--- src/rtl/uart_rx.sv ---
// 8N1 UART receiver with 2-flop input synchronizer and centre-of-bit sampling.
// Optional frame_error strobe when UART_RX_FRAME_ERR_EN is defined.
module uart_rx #(
  parameter int CLK_FREQ = 25000000,
  parameter int BAUD     = 115200
) (
  input  logic       clk,
  input  logic       rst,
  input  logic       rx,
  output logic       data_ready,
  output logic [7:0] data
`ifdef UART_RX_FRAME_ERR_EN
  ,
  output logic       frame_error
`endif
);

  localparam int CLKS_PER_BIT = CLK_FREQ / BAUD;
  localparam int HALF_BIT     = CLKS_PER_BIT / 2;
  localparam int CW           = $clog2(CLKS_PER_BIT + 1);
  localparam logic [CW-1:0] LAST_BIT  = CW'(CLKS_PER_BIT - 1);
  localparam logic [CW-1:0] LAST_HALF = CW'(HALF_BIT - 1);

  typedef enum logic [1:0] {IDLE, START, DATA, STOP} state_t;

  state_t        state, state_d;
  logic          rx_meta, rx_s, rx_prev;
  logic [CW-1:0] cnt, cnt_d;
  logic [2:0]    idx, idx_d;
  logic [7:0]    shift, shift_d;
  logic [7:0]    data_d;
  logic          ready_d;
`ifdef UART_RX_FRAME_ERR_EN
  logic          ferr_d;
`endif

  always_ff @(posedge clk or posedge rst) begin
    if (rst) begin
      rx_meta    <= 1'b1;
      rx_s       <= 1'b1;
      rx_prev    <= 1'b1;
      state      <= IDLE;
      cnt        <= '0;
      idx        <= '0;
      shift      <= '0;
      data       <= '0;
      data_ready <= 1'b0;
`ifdef UART_RX_FRAME_ERR_EN
      frame_error <= 1'b0;
`endif
    end else begin
      rx_meta    <= rx;
      rx_s       <= rx_meta;
      rx_prev    <= rx_s;
      state      <= state_d;
      cnt        <= cnt_d;
      idx        <= idx_d;
      shift      <= shift_d;
      data       <= data_d;
      data_ready <= ready_d;
`ifdef UART_RX_FRAME_ERR_EN
      frame_error <= ferr_d;
`endif
    end
  end

  always_comb begin
    state_d = state;
    cnt_d   = cnt + CW'(1);
    idx_d   = idx;
    shift_d = shift;
    data_d  = data;
    ready_d = 1'b0;
`ifdef UART_RX_FRAME_ERR_EN
    ferr_d  = 1'b0;
`endif
    case (state)
      IDLE: begin
        cnt_d = '0;
        // Edge-triggered start so a held-low line (break) cannot retrigger.
        if (rx_prev && !rx_s) state_d = START;
      end
      START: begin
        if (cnt == LAST_HALF) begin
          cnt_d   = '0;
          idx_d   = '0;
          state_d = rx_s ? IDLE : DATA;
        end
      end
      DATA: begin
        if (cnt == LAST_BIT) begin
          cnt_d        = '0;
          shift_d[idx] = rx_s;
          if (idx == 3'd7) state_d = STOP;
          else             idx_d   = idx + 3'd1;
        end
      end
      STOP: begin
        if (cnt == LAST_BIT) begin
          cnt_d   = '0;
          state_d = IDLE;
          if (rx_s) begin
            data_d  = shift;
            ready_d = 1'b1;
          end else begin
`ifdef UART_RX_FRAME_ERR_EN
            ferr_d = 1'b1;
`endif
          end
        end
      end
      default: state_d = IDLE;
    endcase
  end

endmodule

--- config.mk ---
export PLATFORM = ihp-sg13g2
export DESIGN_NAME = uart_rx
export DESIGN_NICKNAME = d
export VERILOG_FILES = /design/src/rtl/uart_rx.sv
export SDC_FILE = /design/constraint.sdc
export NUM_CORES = 1
export LEC_CHECK = 0
export ABC_CLOCK_PERIOD_IN_PS = 1570
export BUFFER_PORTS_ARGS = -buffer_cell sg13g2_buf_2
export CAP_MARGIN = 30
export CORE_ASPECT_RATIO = 1.5
export CORE_MARGIN = 35
export CORE_UTILIZATION = 35
export CTS_BUF_LIST = sg13g2_buf_4 sg13g2_buf_8
export DETAILED_ROUTE_END_ITERATION = 7
export HOLD_SLACK_MARGIN = 0.08
export PLACE_DENSITY_LB_ADDON = 0.15
export SETUP_SLACK_MARGIN = 0.02
export SYNTH_ARGS = -nofsm -noshare
export SYNTH_HDL_FRONTEND = slang
export SYNTH_SLANG_ARGS = --single-unit
--- constraint.sdc ---
create_clock -name clk -period 1.57 [get_ports clk]
set_clock_uncertainty 0.15 [all_clocks]
set_input_delay 0.0785 -clock clk [delete_from_list [all_inputs] [get_ports clk]]
set_output_delay 0.0785 -clock clk [all_outputs]
set_load 0.005 [all_outputs]
# Yosys cells after proc, flatten, opt, wreduce, memory -nomap -nowiden
# Index checks and enable logic that the tools add are counted.
# op_classes
mux	20
n_addsub	2
n_eq_ne	12
reduce_logical	10
n_lt_le_gt_ge	2
# op_table
operator	n
8-bit case mux with 3 select lines	1
8-bit two-way mux	2
2-bit two-way mux	6
2-bit inequality test (second input constant)	6
3-bit two-way mux	3
8-bit by 1-bit adder with 8-bit output (second input constant)	1
8-bit bitwise mux	1
8-bit by 7-bit equality test with 1-bit output (second input constant)	1
8-bit equality test (second input constant)	1
2-bit case mux with 4 select lines	1
3-bit case mux with 2 select lines	1
5-bit AND reduction	1
2-bit equality test (second input constant)	2
3-bit by 4-bit < comparator with 1-bit output (second input constant)	1
1-bit two-way mux	4
4-bit AND reduction	1
3-bit by 1-bit adder with 3-bit output (second input constant)	1
1-bit demux with 3-bit select	1
3-bit equality test (second input constant)	1
3-bit by 1-bit greater-or-equal comparator with 1-bit output (second input constant)	1
3-bit AND reduction	1
2-bit by 1-bit equality test with 1-bit output (second input constant)	1
1-bit logical AND	2
2-bit zero test	1
other kinds (4)	4
# word_totals
out_inout_bits	9
in_bits	3
ff_bits	33
wordCells	55

# Depth between registers and ports, before layout
# Gate-level depths: netlist of the first run.
# depth
depth_word	5
depth_mapped	5

# Worst setup path after synthesis of the first run
# No wires, ideal clock.
# synth_timing
kind	reg-to-reg
start	register cnt[3]
end	register shift[4]
arrival_time_ps	892
t_required_ps	1298
synth_period_minus_slack_ps	1164
stages_incl_launch_ff	5
slack_ps	406
path_cell_list	dfrbpq_1 -> nor2b_2 -> nand4_1 -> nor4_1 -> mux2_1
# synth_via
elab_chain_len	2
# synth_rtl
item	line	source
start, declared	28	logic [CW-1:0] cnt, cnt_d;
start signal, assigned	56	cnt <= cnt_d;
8-bit equality test	91	if (cnt == LAST_BIT) begin
2-bit AND reduction (no source line)	--	
end signal, assigned	58	shift <= shift_d;
end, declared	30	logic [7:0] shift, shift_d;
# No other way between the ends.
# A chain may end at the register's enable or synchronous reset.

# Worst setup path after layout of the first run
# layout_timing
start	register cnt[0]
end	register data[7]
# layout_via
elab_chain_len	2
# layout_rtl
item	line	source
8-bit equality test	99	if (cnt == LAST_BIT) begin
3-bit AND reduction (no source line)	--	
end signal, assigned	59	data <= data_d;
end, declared	11	output logic [7:0] data
# No other way between the ends.

==> metrics.cfg, run 1 <==
[run_status]
outcome = finished clean

[timing]
drv_fanout = 0
max_freq_mhz = 710.4
post-route-worst-setup-slack_ps = 162.3
finalCritPeriodShare = 0.8967
hold_viol = 0
max_slew_margin = 0.9083
setup_violations = 0
period_minus_slack_ps = 1408
fin_tns_setup_ps = 0
final_max_slew_viol_count = 0
worstMarginPinSlew_ps = 230.0
rsz0062_at_grt = no

[min_path]
min-delay-start = data[2]$_DFFE_PP0P_
hold_path_end = data[2]$_DFFE_PP0P_
min_delay_path_depth = 1
hold_class = reg -> reg

[logic_synthesis]
synth_common_cells = 33 x dfrbpq_1, 17 x mux2_1, 12 x nor2_1
avgSynthCellArea_um2 = 20.73
yosys.area.top_type_share = 0.6000
ys_ff_latch = 33
synthTopCellsByArea = dfrbpq_1 60%, mux2_1 11%, nor2_1 3.2%
synth_warnings = 1
synth_compound_area_frac = 0.03164
synth_comb_area_leader = simple AND/OR/NAND/NOR gates
netlist_area_um2 = 2694
synth-simple-area-share = 0.1785
synth.area.mux_share = 0.1145
seq_area_frac_synth = 0.6000
syn-num-nets = 133
synth_ff_type = dfrbpq_1
ys_types = 24
synthXorXnorAreaFrac = 0.04310
yosys.area.top_type = dfrbpq_1
synth.most_common_cell = dfrbpq_1
syn_inst = 130

[cts]
numClockSinks = 33
clock-root-buffer = buf_4
cts.path.max_buffers = 2
clk_latency_ps = 220
post_cts_resized = 0
cts.clk_slew.worst_paths_ps = 40
cts_tree = built
htree_levels = 3
numCtsBuffers = 9

[grt]
overflow = 0
antenna_found_initial = 0
grt_max_degree = 9
grt_pass1_wl_mm = 6.876
grt_usage = 0.02553
grt_pass1_vias = 1060

[power_and_ir_drop]
ir_drop_mv = 3.955
p_comb_frac = 0.094
clockPowerShare = 0.218
finalPower_mw = 1.969
p_int_mw = 1.597
p_switching_mw = 0.3715
switching_share = 0.1887
leakage_nw = 276.5
powerDensity_nw_per_um2 = 640.9
seqPwrFrac = 0.688

[setup_path]
crit_type = reg -> reg
critPathMaxFanout = 7
worstPathArrival_ps = 1360
end_kind = register
r2r_start = cnt[0]$_DFF_PP0_
r2r-end = data[7]$_DFFE_PP0P_
crit_path_start_kind = register
ff2ff_setup_slack_ps = 160
r2r_cells = 5
crit_required_ps = 1520

[die]
boundaryPins = 12
core-area_um2 = 7299
taps = 0
die_width_um = 141.6
die_area_um2 = 25140
die_h_um = 177.5
rows = 27
start_util = 0.3691

[final_layout]
drive_above_1_share = 0.1369
multiInputGateArea_um2 = 990.7
nFillCells = 454
area_growth_pct = 14.01
diodes = 0
final_nets = 166
regArea_um2 = 1617
instances_no_fill = 168

[drt]
drc_errors = 0
viasPerCell = 6.030
drt_iter0_markers = 62
drt_wl_total_mm = 4.348
ant_nets = 0
first_pass_iters = 4
vias = 1013
wl_per_cell_um = 25.88

[placed_design]
place_ws_ps = 178.9
numPlacedInstances = 148
gp_congestion = 0.4719
port_buffers = 11
dp_hpwl_mm = 3.367

[job]
cap_viol_max_count = 0

==> power by group through the flow <==
stage / clock network (mW) / registers [mW] / logic (mW)
after global placement: 0 / 1.36 / 0.177
after CTS: 0.442 / 1.36 / 0.186
after global routing: 0.485 / 1.36 / 0.203
final: 0.430 / 1.35 / 0.185
after detailed placement: 0 / 1.37 / 0.177
after floorplan: 0 / 1.34 / 0.150
==> timing repair <==
action,4_1_cts,5_1_grt
hold buffers,4,0
endpoints found under the setup margin,0,0
setup buffers,0,0
endpoints found under the hold margin,6,0
==> critical path: stages, from the launching register on <==
cell,delay (ps)
dfrbpq_1,240
nor2_1,110
and4_1,270
nand4_1,160
buf_1,190
mux2_1,170
==> area by class of cell <==
| class | instances | share of cell area |
|---|---|---|
| sequential | 33 | 0.5263 |
| clock inverter | 7 | 0.01240 |
| timing repair buffer | 26 | 0.08033 |
| clock buffer | 9 | 0.04253 |
| inverter | 9 | 0.01595 |
| multi-input combinational | 84 | 0.3225 |
==> worst max path at each step <==
stage                     startpoint              endpoint  cells past startpoint
detailed placement  cnt[3]$_DFF_PP0_   data[6]$_DFFE_PP0P_                      5
CTS                 cnt[3]$_DFF_PP0_   data[7]$_DFFE_PP0P_                      5
global route        cnt[0]$_DFF_PP0_   data[6]$_DFFE_PP0P_                      5
global placement    cnt[0]$_DFF_PP0_   data[7]$_DFFE_PP0P_                      5
finish              cnt[0]$_DFF_PP0_   data[7]$_DFFE_PP0P_                      5
floorplan           cnt[3]$_DFF_PP0_  shift[4]$_DFFE_PP0P_                      4
==> layer usage <==
layer / track usage / routed length, um / vias to the layer above
Metal5: 0 / 0 / -
Metal2: 0.07248 / 2685 / 445
Metal3: 0.03384 / 1570 / 16
Metal1: - / - / 552
Metal4: 0 / 92 / 0
==> registers in the layout (all words and copies together) (netlist names) <==
name / flops
cnt: 8
data: 8
shift: 8
idx: 3
state: 2
data_ready: 1
rx_meta: 1
rx_prev: 1
rx_s: 1
==> logic make-up (layout without fill, tap and decap cells) <==
group	after synthesis	after routing
muxes	17	17
buffers and inverters	13	51
DFF	33	33
AOI/OAI and AO/OA	8	8
and+or+nand+nor	51	51
xor gates and xnor gates	8	8
==> layout by cell type (no fill, tap or decap), types with 3 or more instances in the layout <==
cell	n
dfrbpq_1	33
mux2_1	17
inv_1	16
nor2_1	12
buf_2	12
buf_1	10
buf_4	9
nand3_1	8
nand4_1	7
xor2_1	5
nand2_1	4
dlygate4sd3_1	4
and2_1	3
and4_1	3
nor3_1	3
nor2b_1	3
a21oi_1	3
xnor2_1	3
nor4_1	3
==> per-stage QoR <==
stage / util / hold WS (ps) / area (um2)
after global placement: 0.3888 / 35.52 / 2838
after floorplan: - / -20.66 / 2694
after CTS: 0.4208 / 167.1 / 3072
final: 0.4208 / 166.9 / 3072
after detailed placement: 0.3888 / 34.22 / 2838
after global routing: 0.4208 / 157.8 / 3072
Note: power is estimated with default switching activity, not from simulation.
==> inputs of run 2 (changes only) <==
--- a/config.mk
+++ b/config.mk
@@ -5,11 +5,9 @@
 export SDC_FILE = /design/constraint.sdc
 export NUM_CORES = 1
 export LEC_CHECK = 0
-export ABC_CLOCK_PERIOD_IN_PS = 1570
 export BUFFER_PORTS_ARGS = -buffer_cell sg13g2_buf_2
 export CAP_MARGIN = 30
 export CORE_ASPECT_RATIO = 1.5
-export CORE_MARGIN = 35
 export CORE_UTILIZATION = 35
 export CTS_BUF_LIST = sg13g2_buf_4 sg13g2_buf_8
 export DETAILED_ROUTE_END_ITERATION = 7
==> metrics.cfg, run 2 (same netlist as run 1, synthesis figures left out) <==
[setup_path]
end_kind = register
r2r-end = data[3]$_DFFE_PP0P_
r2r_cells = 5
critPathMaxFanout = 7
r2r_start = cnt[3]$_DFF_PP0_
crit_path_start_kind = register
worstPathArrival_ps = 1310
crit_type = reg -> reg
crit_required_ps = 1530
ff2ff_setup_slack_ps = 210

[cts]
ctsHoldBuffers = 4
numCtsBuffers = 9
clock-root-buffer = buf_4
cts_tree = built
postCtsSetupRepairBufs = 0
cts.clk_slew.worst_paths_ps = 40
cts.path.max_buffers = 2
clk_latency_ps = 220
htree_levels = 3
numClockSinks = 33
post_cts_resized = 0

[final_layout]
nFillCells = 461
area_growth_pct = 14.68
top_regs = cnt: 8 flops, data: 8 flops, shift: 8 flops
multiInputGateArea_um2 = 990.7
drive_above_1_share = 0.1471
regArea_um2 = 1617
layout_commonest_cell = dfrbpq_1
diodes = 0
layout_common_cells = 33 x dfrbpq_1, 17 x mux2_1, 16 x inv_1, 14 x buf_2, 12 x nor2_1
final_nets = 168

[placed_design]
gp_congestion = 0.4355
dp_hpwl_mm = 3.076
port_buffers = 11

[timing]
rsz0062_at_grt = no
worstMarginPinSlew_ps = 218.3
whs_ps = 166.1
final_max_slew_viol_count = 0
max_slew_margin = 0.9129
hold_viol = 0
drv_fanout = 0
setup_violations = 0
max_freq_mhz = 737.5
period_minus_slack_ps = 1356
fin_tns_setup_ps = 0
finalCritPeriodShare = 0.8636

[die]
die_h_um = 142.5
taps = 0
start_util = 0.3583
boundaryPins = 12
die_area_um2 = 15190
die_width_um = 106.6
rows = 28
core-area_um2 = 7519

[min_path]
hold_path_end = data[4]$_DFFE_PP0P_
min_delay_path_depth = 1
min-delay-start = shift[4]$_DFFE_PP0P_
hold_class = reg -> reg

[grt]
overflow = 0
grt_pass1_vias = 1064
grt_usage = 0.04413
antenna_found_initial = 0
grt_pass1_wl_mm = 6.876
grt_max_degree = 9

[power_and_ir_drop]
leakage_nw = 291.1
ir_drop_mv = 4.067
powerDensity_nw_per_um2 = 636.4

[drt]
drt_wl_total_mm = 4.020
vias = 1022
drc_errors = 0
ant_nets = 0
drt_iter0_markers = 74
viasPerCell = 6.012
wl_per_cell_um = 23.65
first_pass_iters = 4

[run_status]
outcome = finished clean

[job]
cap_viol_max_count = 0

-- run 2: cell types whose count changed in the layout (fill, tap and decap cells not counted), sizes merged --
cell,before,now
buf,31,33
-- run 2: layout make-up --
class,count,share of cell area
Clock buffer,9,0.04228
Clock inverter,7,0.01233
Sequential cell,33,0.5232
Inverter,9,0.01585
Timing Repair Buffer,28,0.08573
Multi-Input combinational cell,84,0.3206
-- run 2: stage by stage --
stage / total power [mW] / utilization / setup WS (ps) / instance area [um2] / std cells
2_1_floorplan: 1.492 / - / 405.9 / 2694 / 130
3_3_place_gp: 1.539 / 0.3798 / 204.2 / 2856 / 150
3_5_place_dp: 1.542 / 0.3798 / 197.5 / 2856 / 150
4_1_cts: 1.984 / 0.4110 / 186.4 / 3090 / 170
5_1_grt: 2.064 / 0.4110 / 105.0 / 3090 / 170
6_report: 1.966 / 0.4110 / 214.1 / 3090 / 170
-- run 2: routing by layer --
metal,GRT usage,vias up,wire length (um)
Metal2,0.1281,446,2493
Metal4,0,0,60
Metal1,-,560,-
Metal3,0.05664,16,1466
Metal5,0,-,0
-- run 2: power breakdown --
group | switching (mW) | internal, mW
clock network | 0.208 | 0.223
logic | 0.0831 | 0.105
registers | 0.0771 | 1.27
-- run 2: worst max path at each step --
stage | startpoint | endpoint | slack (ps) | cells past startpoint
5_1_grt | cnt[3]$_DFF_PP0_ | data[3]$_DFFE_PP0P_ | 110 | 5
2_1_floorplan | cnt[3]$_DFF_PP0_ | shift[4]$_DFFE_PP0P_ | 410 | 4
3_3_place_gp | cnt[0]$_DFF_PP0_ | data[5]$_DFFE_PP0P_ | 200 | 5
3_5_place_dp | cnt[3]$_DFF_PP0_ | data[3]$_DFFE_PP0P_ | 200 | 5
4_1_cts | cnt[3]$_DFF_PP0_ | data[3]$_DFFE_PP0P_ | 190 | 5
6_report | cnt[3]$_DFF_PP0_ | data[3]$_DFFE_PP0P_ | 210 | 5
-- run 2: worst max-delay path, stage by stage (launching register included) --
cell and delay (ps):
dfrbpq_1 210, nor2b_2 140, and4_1 180, nand4_1 190, buf_1 200, mux2_1 170
==> inputs of run 3 (changes only) <==
--- a/config.mk
+++ b/config.mk
@@ -14,6 +14,7 @@
 export HOLD_SLACK_MARGIN = 0.08
 export PLACE_DENSITY_LB_ADDON = 0.15
 export SETUP_SLACK_MARGIN = 0.02
+export SKIP_LAST_GASP = 1
 export SYNTH_ARGS = -nofsm -noshare
 export SYNTH_HDL_FRONTEND = slang
 export SYNTH_SLANG_ARGS = --single-unit
==> constraint.sdc (replaced) <==
create_clock -name clk -period 1.2 [get_ports clk]
set_clock_uncertainty 0.15 [all_clocks]
set_input_delay 0.06 -clock clk [delete_from_list [all_inputs] [get_ports clk]]
set_output_delay 0.06 -clock clk [all_outputs]
set_load 0.005 [all_outputs]
==> metrics.cfg, run 3 (same netlist as run 1, synthesis figures left out) <==
[run_status]
outcome = finished, violations left
violations = negative setup slack

[drt]
drc_errors = 0
vias = 1105
first_pass_iters = 4
viasPerCell = 5.878
wl_per_cell_um = 23.16
drt_wl_total_mm = 4.354
ant_nets = 0
drt_iter0_markers = 64

[setup_path]
crit_type = reg -> reg
crit_buf_inv = 2
critPathMaxStageDelay_ps = 210
ff2ff_setup_slack_ps = -40
crit_required_ps = 1120
cpMaxStageDelayCell = and4_1
crit_path_start_kind = register
worstPathCellList = nor2b_2 -> and4_1 -> buf_8 -> buf_16 -> nand3_1 -> a221oi_1
critPathMaxFanout = 6
cpLargestDelayFamily = simple AND/OR/NAND/NOR gates
end_kind = register
worstPathArrival_ps = 1160

[cts]
cts.clk_slew.worst_paths_ps = 40
clock-root-buffer = buf_4
numCtsBuffers = 9
numClockSinks = 33
cts.path.max_buffers = 2
cts_tree = built
htree_levels = 3
clk_latency_ps = 220

[final_layout]
diodes = 0
instances_no_fill = 188
drive_above_1_share = 0.2181
top_regs = cnt: 8 flops, data: 8 flops, shift: 8 flops
layout_commonest_cell = dfrbpq_1
area_growth_pct = 24.51
layout_common_cells = 32 x dfrbpq_1, 20 x buf_2, 18 x buf_1, 17 x mux2_1, 16 x inv_1
final_nets = 186
design_area_um2 = 3355

[min_path]
hold_class = in -> reg

[power_and_ir_drop]
leakage_nw = 274.9
powerDensity_nw_per_um2 = 793.9
ir_drop_mv = 4.034

[placed_design]
place_ws_ps = -48.88
dpl-instance-area_um2 = 2963
gp_congestion = 0.4355
port_buffers = 11
dp_hpwl_mm = 3.135
numPlacedInstances = 162

[timing]
post-route-worst-setup-slack_ps = -38.08
max_freq_mhz = 807.7
drv_fanout = 0
period_minus_slack_ps = 1238
worstMarginPinSlew_ps = 231.5
finalCritPeriodShare = 1.032
rsz0062_at_grt = yes
final_max_slew_viol_count = 0
setup_violations = 6
max_slew_margin = 0.9077
fin_tns_setup_ps = -75.71
hold_viol = 0
whs_ps = 155.7

[grt]
grt_max_degree = 9
grt_pass1_wl_mm = 7.012
grt_usage = 0.04455
overflow = 0
grt_pass1_vias = 1123
antenna_found_initial = 0

[die]
boundaryPins = 12
taps = 0
core-area_um2 = 7519
die_area_um2 = 15190
rows = 28
die_width_um = 106.6
die_h_um = 142.5
start_util = 0.3583

[job]
cap_viol_max_count = 0

run 3: cell types whose count changed in the layout (fill, tap and decap cells not counted), moves of 2 or more:
cell    change
buf_2       +6
nor4_2      +3
nor4_1      -3
buf_8       +2
buf_1       +8
run 3: worst min-delay path, delay by kind of cell:
kind	cells	cell delay (ps)
buffers and inverters	3	430
run 3: cell type report:
class                      instances  area, um2
clock buffer                       9      130.6
timing repair buffer              46      484.4
fill                             462       4164
multi-input combinational         84       1034
sequential                        33       1618
inverter                           9      48.99
clock inverter                     7      38.10
run 3: path summary, 6_finish.rpt:
kind	start	to	cells past startpoint
max	cnt[3]$_DFF_PP0_	idx[1]$_DFFE_PP0P_	6
min	rx	rx_meta$_DFF_PP1_	3
max reg2reg	cnt[3]$_DFF_PP0_	idx[1]$_DFFE_PP0P_	6
min reg2reg	data[4]$_DFFE_PP0P_	data[4]$_DFFE_PP0P_	1
max in group asynchronous	rst	cnt[5]$_DFF_PP0_	4
min in group asynchronous	rst	state[0]$_DFFE_PP0P_	3
run 3: timing repair:
item | in CTS | in global routing
resized for setup | 5 | 11
endpoints found under the hold margin | 7 | 0
setup buffers | 3 | 4
hold buffers | 4 | 0
endpoints found under the setup margin | 19 | 28
pin swaps | 3 | 7
run 3: metal layers:
layer	vias to the layer above	wire, um	track usage
Metal1	598	-	-
Metal2	492	2649	0.1262
Metal3	15	1574	0.05787
Metal4	0	130	0.002231
Metal5	-	0	0
run 3: metrics by stage:
stage	power, mW	utilization
floorplan	1.952	-
global placement	2.073	0.3941
detailed placement	2.078	0.3941
CTS	2.659	0.4339
global route	2.788	0.4462
finish	2.663	0.4462
run 3: where the power goes:
part | internal (mW) | switching (mW)
Clock | 0.292 | 0.269
Combinational | 0.201 | 0.197
Sequential | 1.66 | 0.0409
Total | 2.16 | 0.506
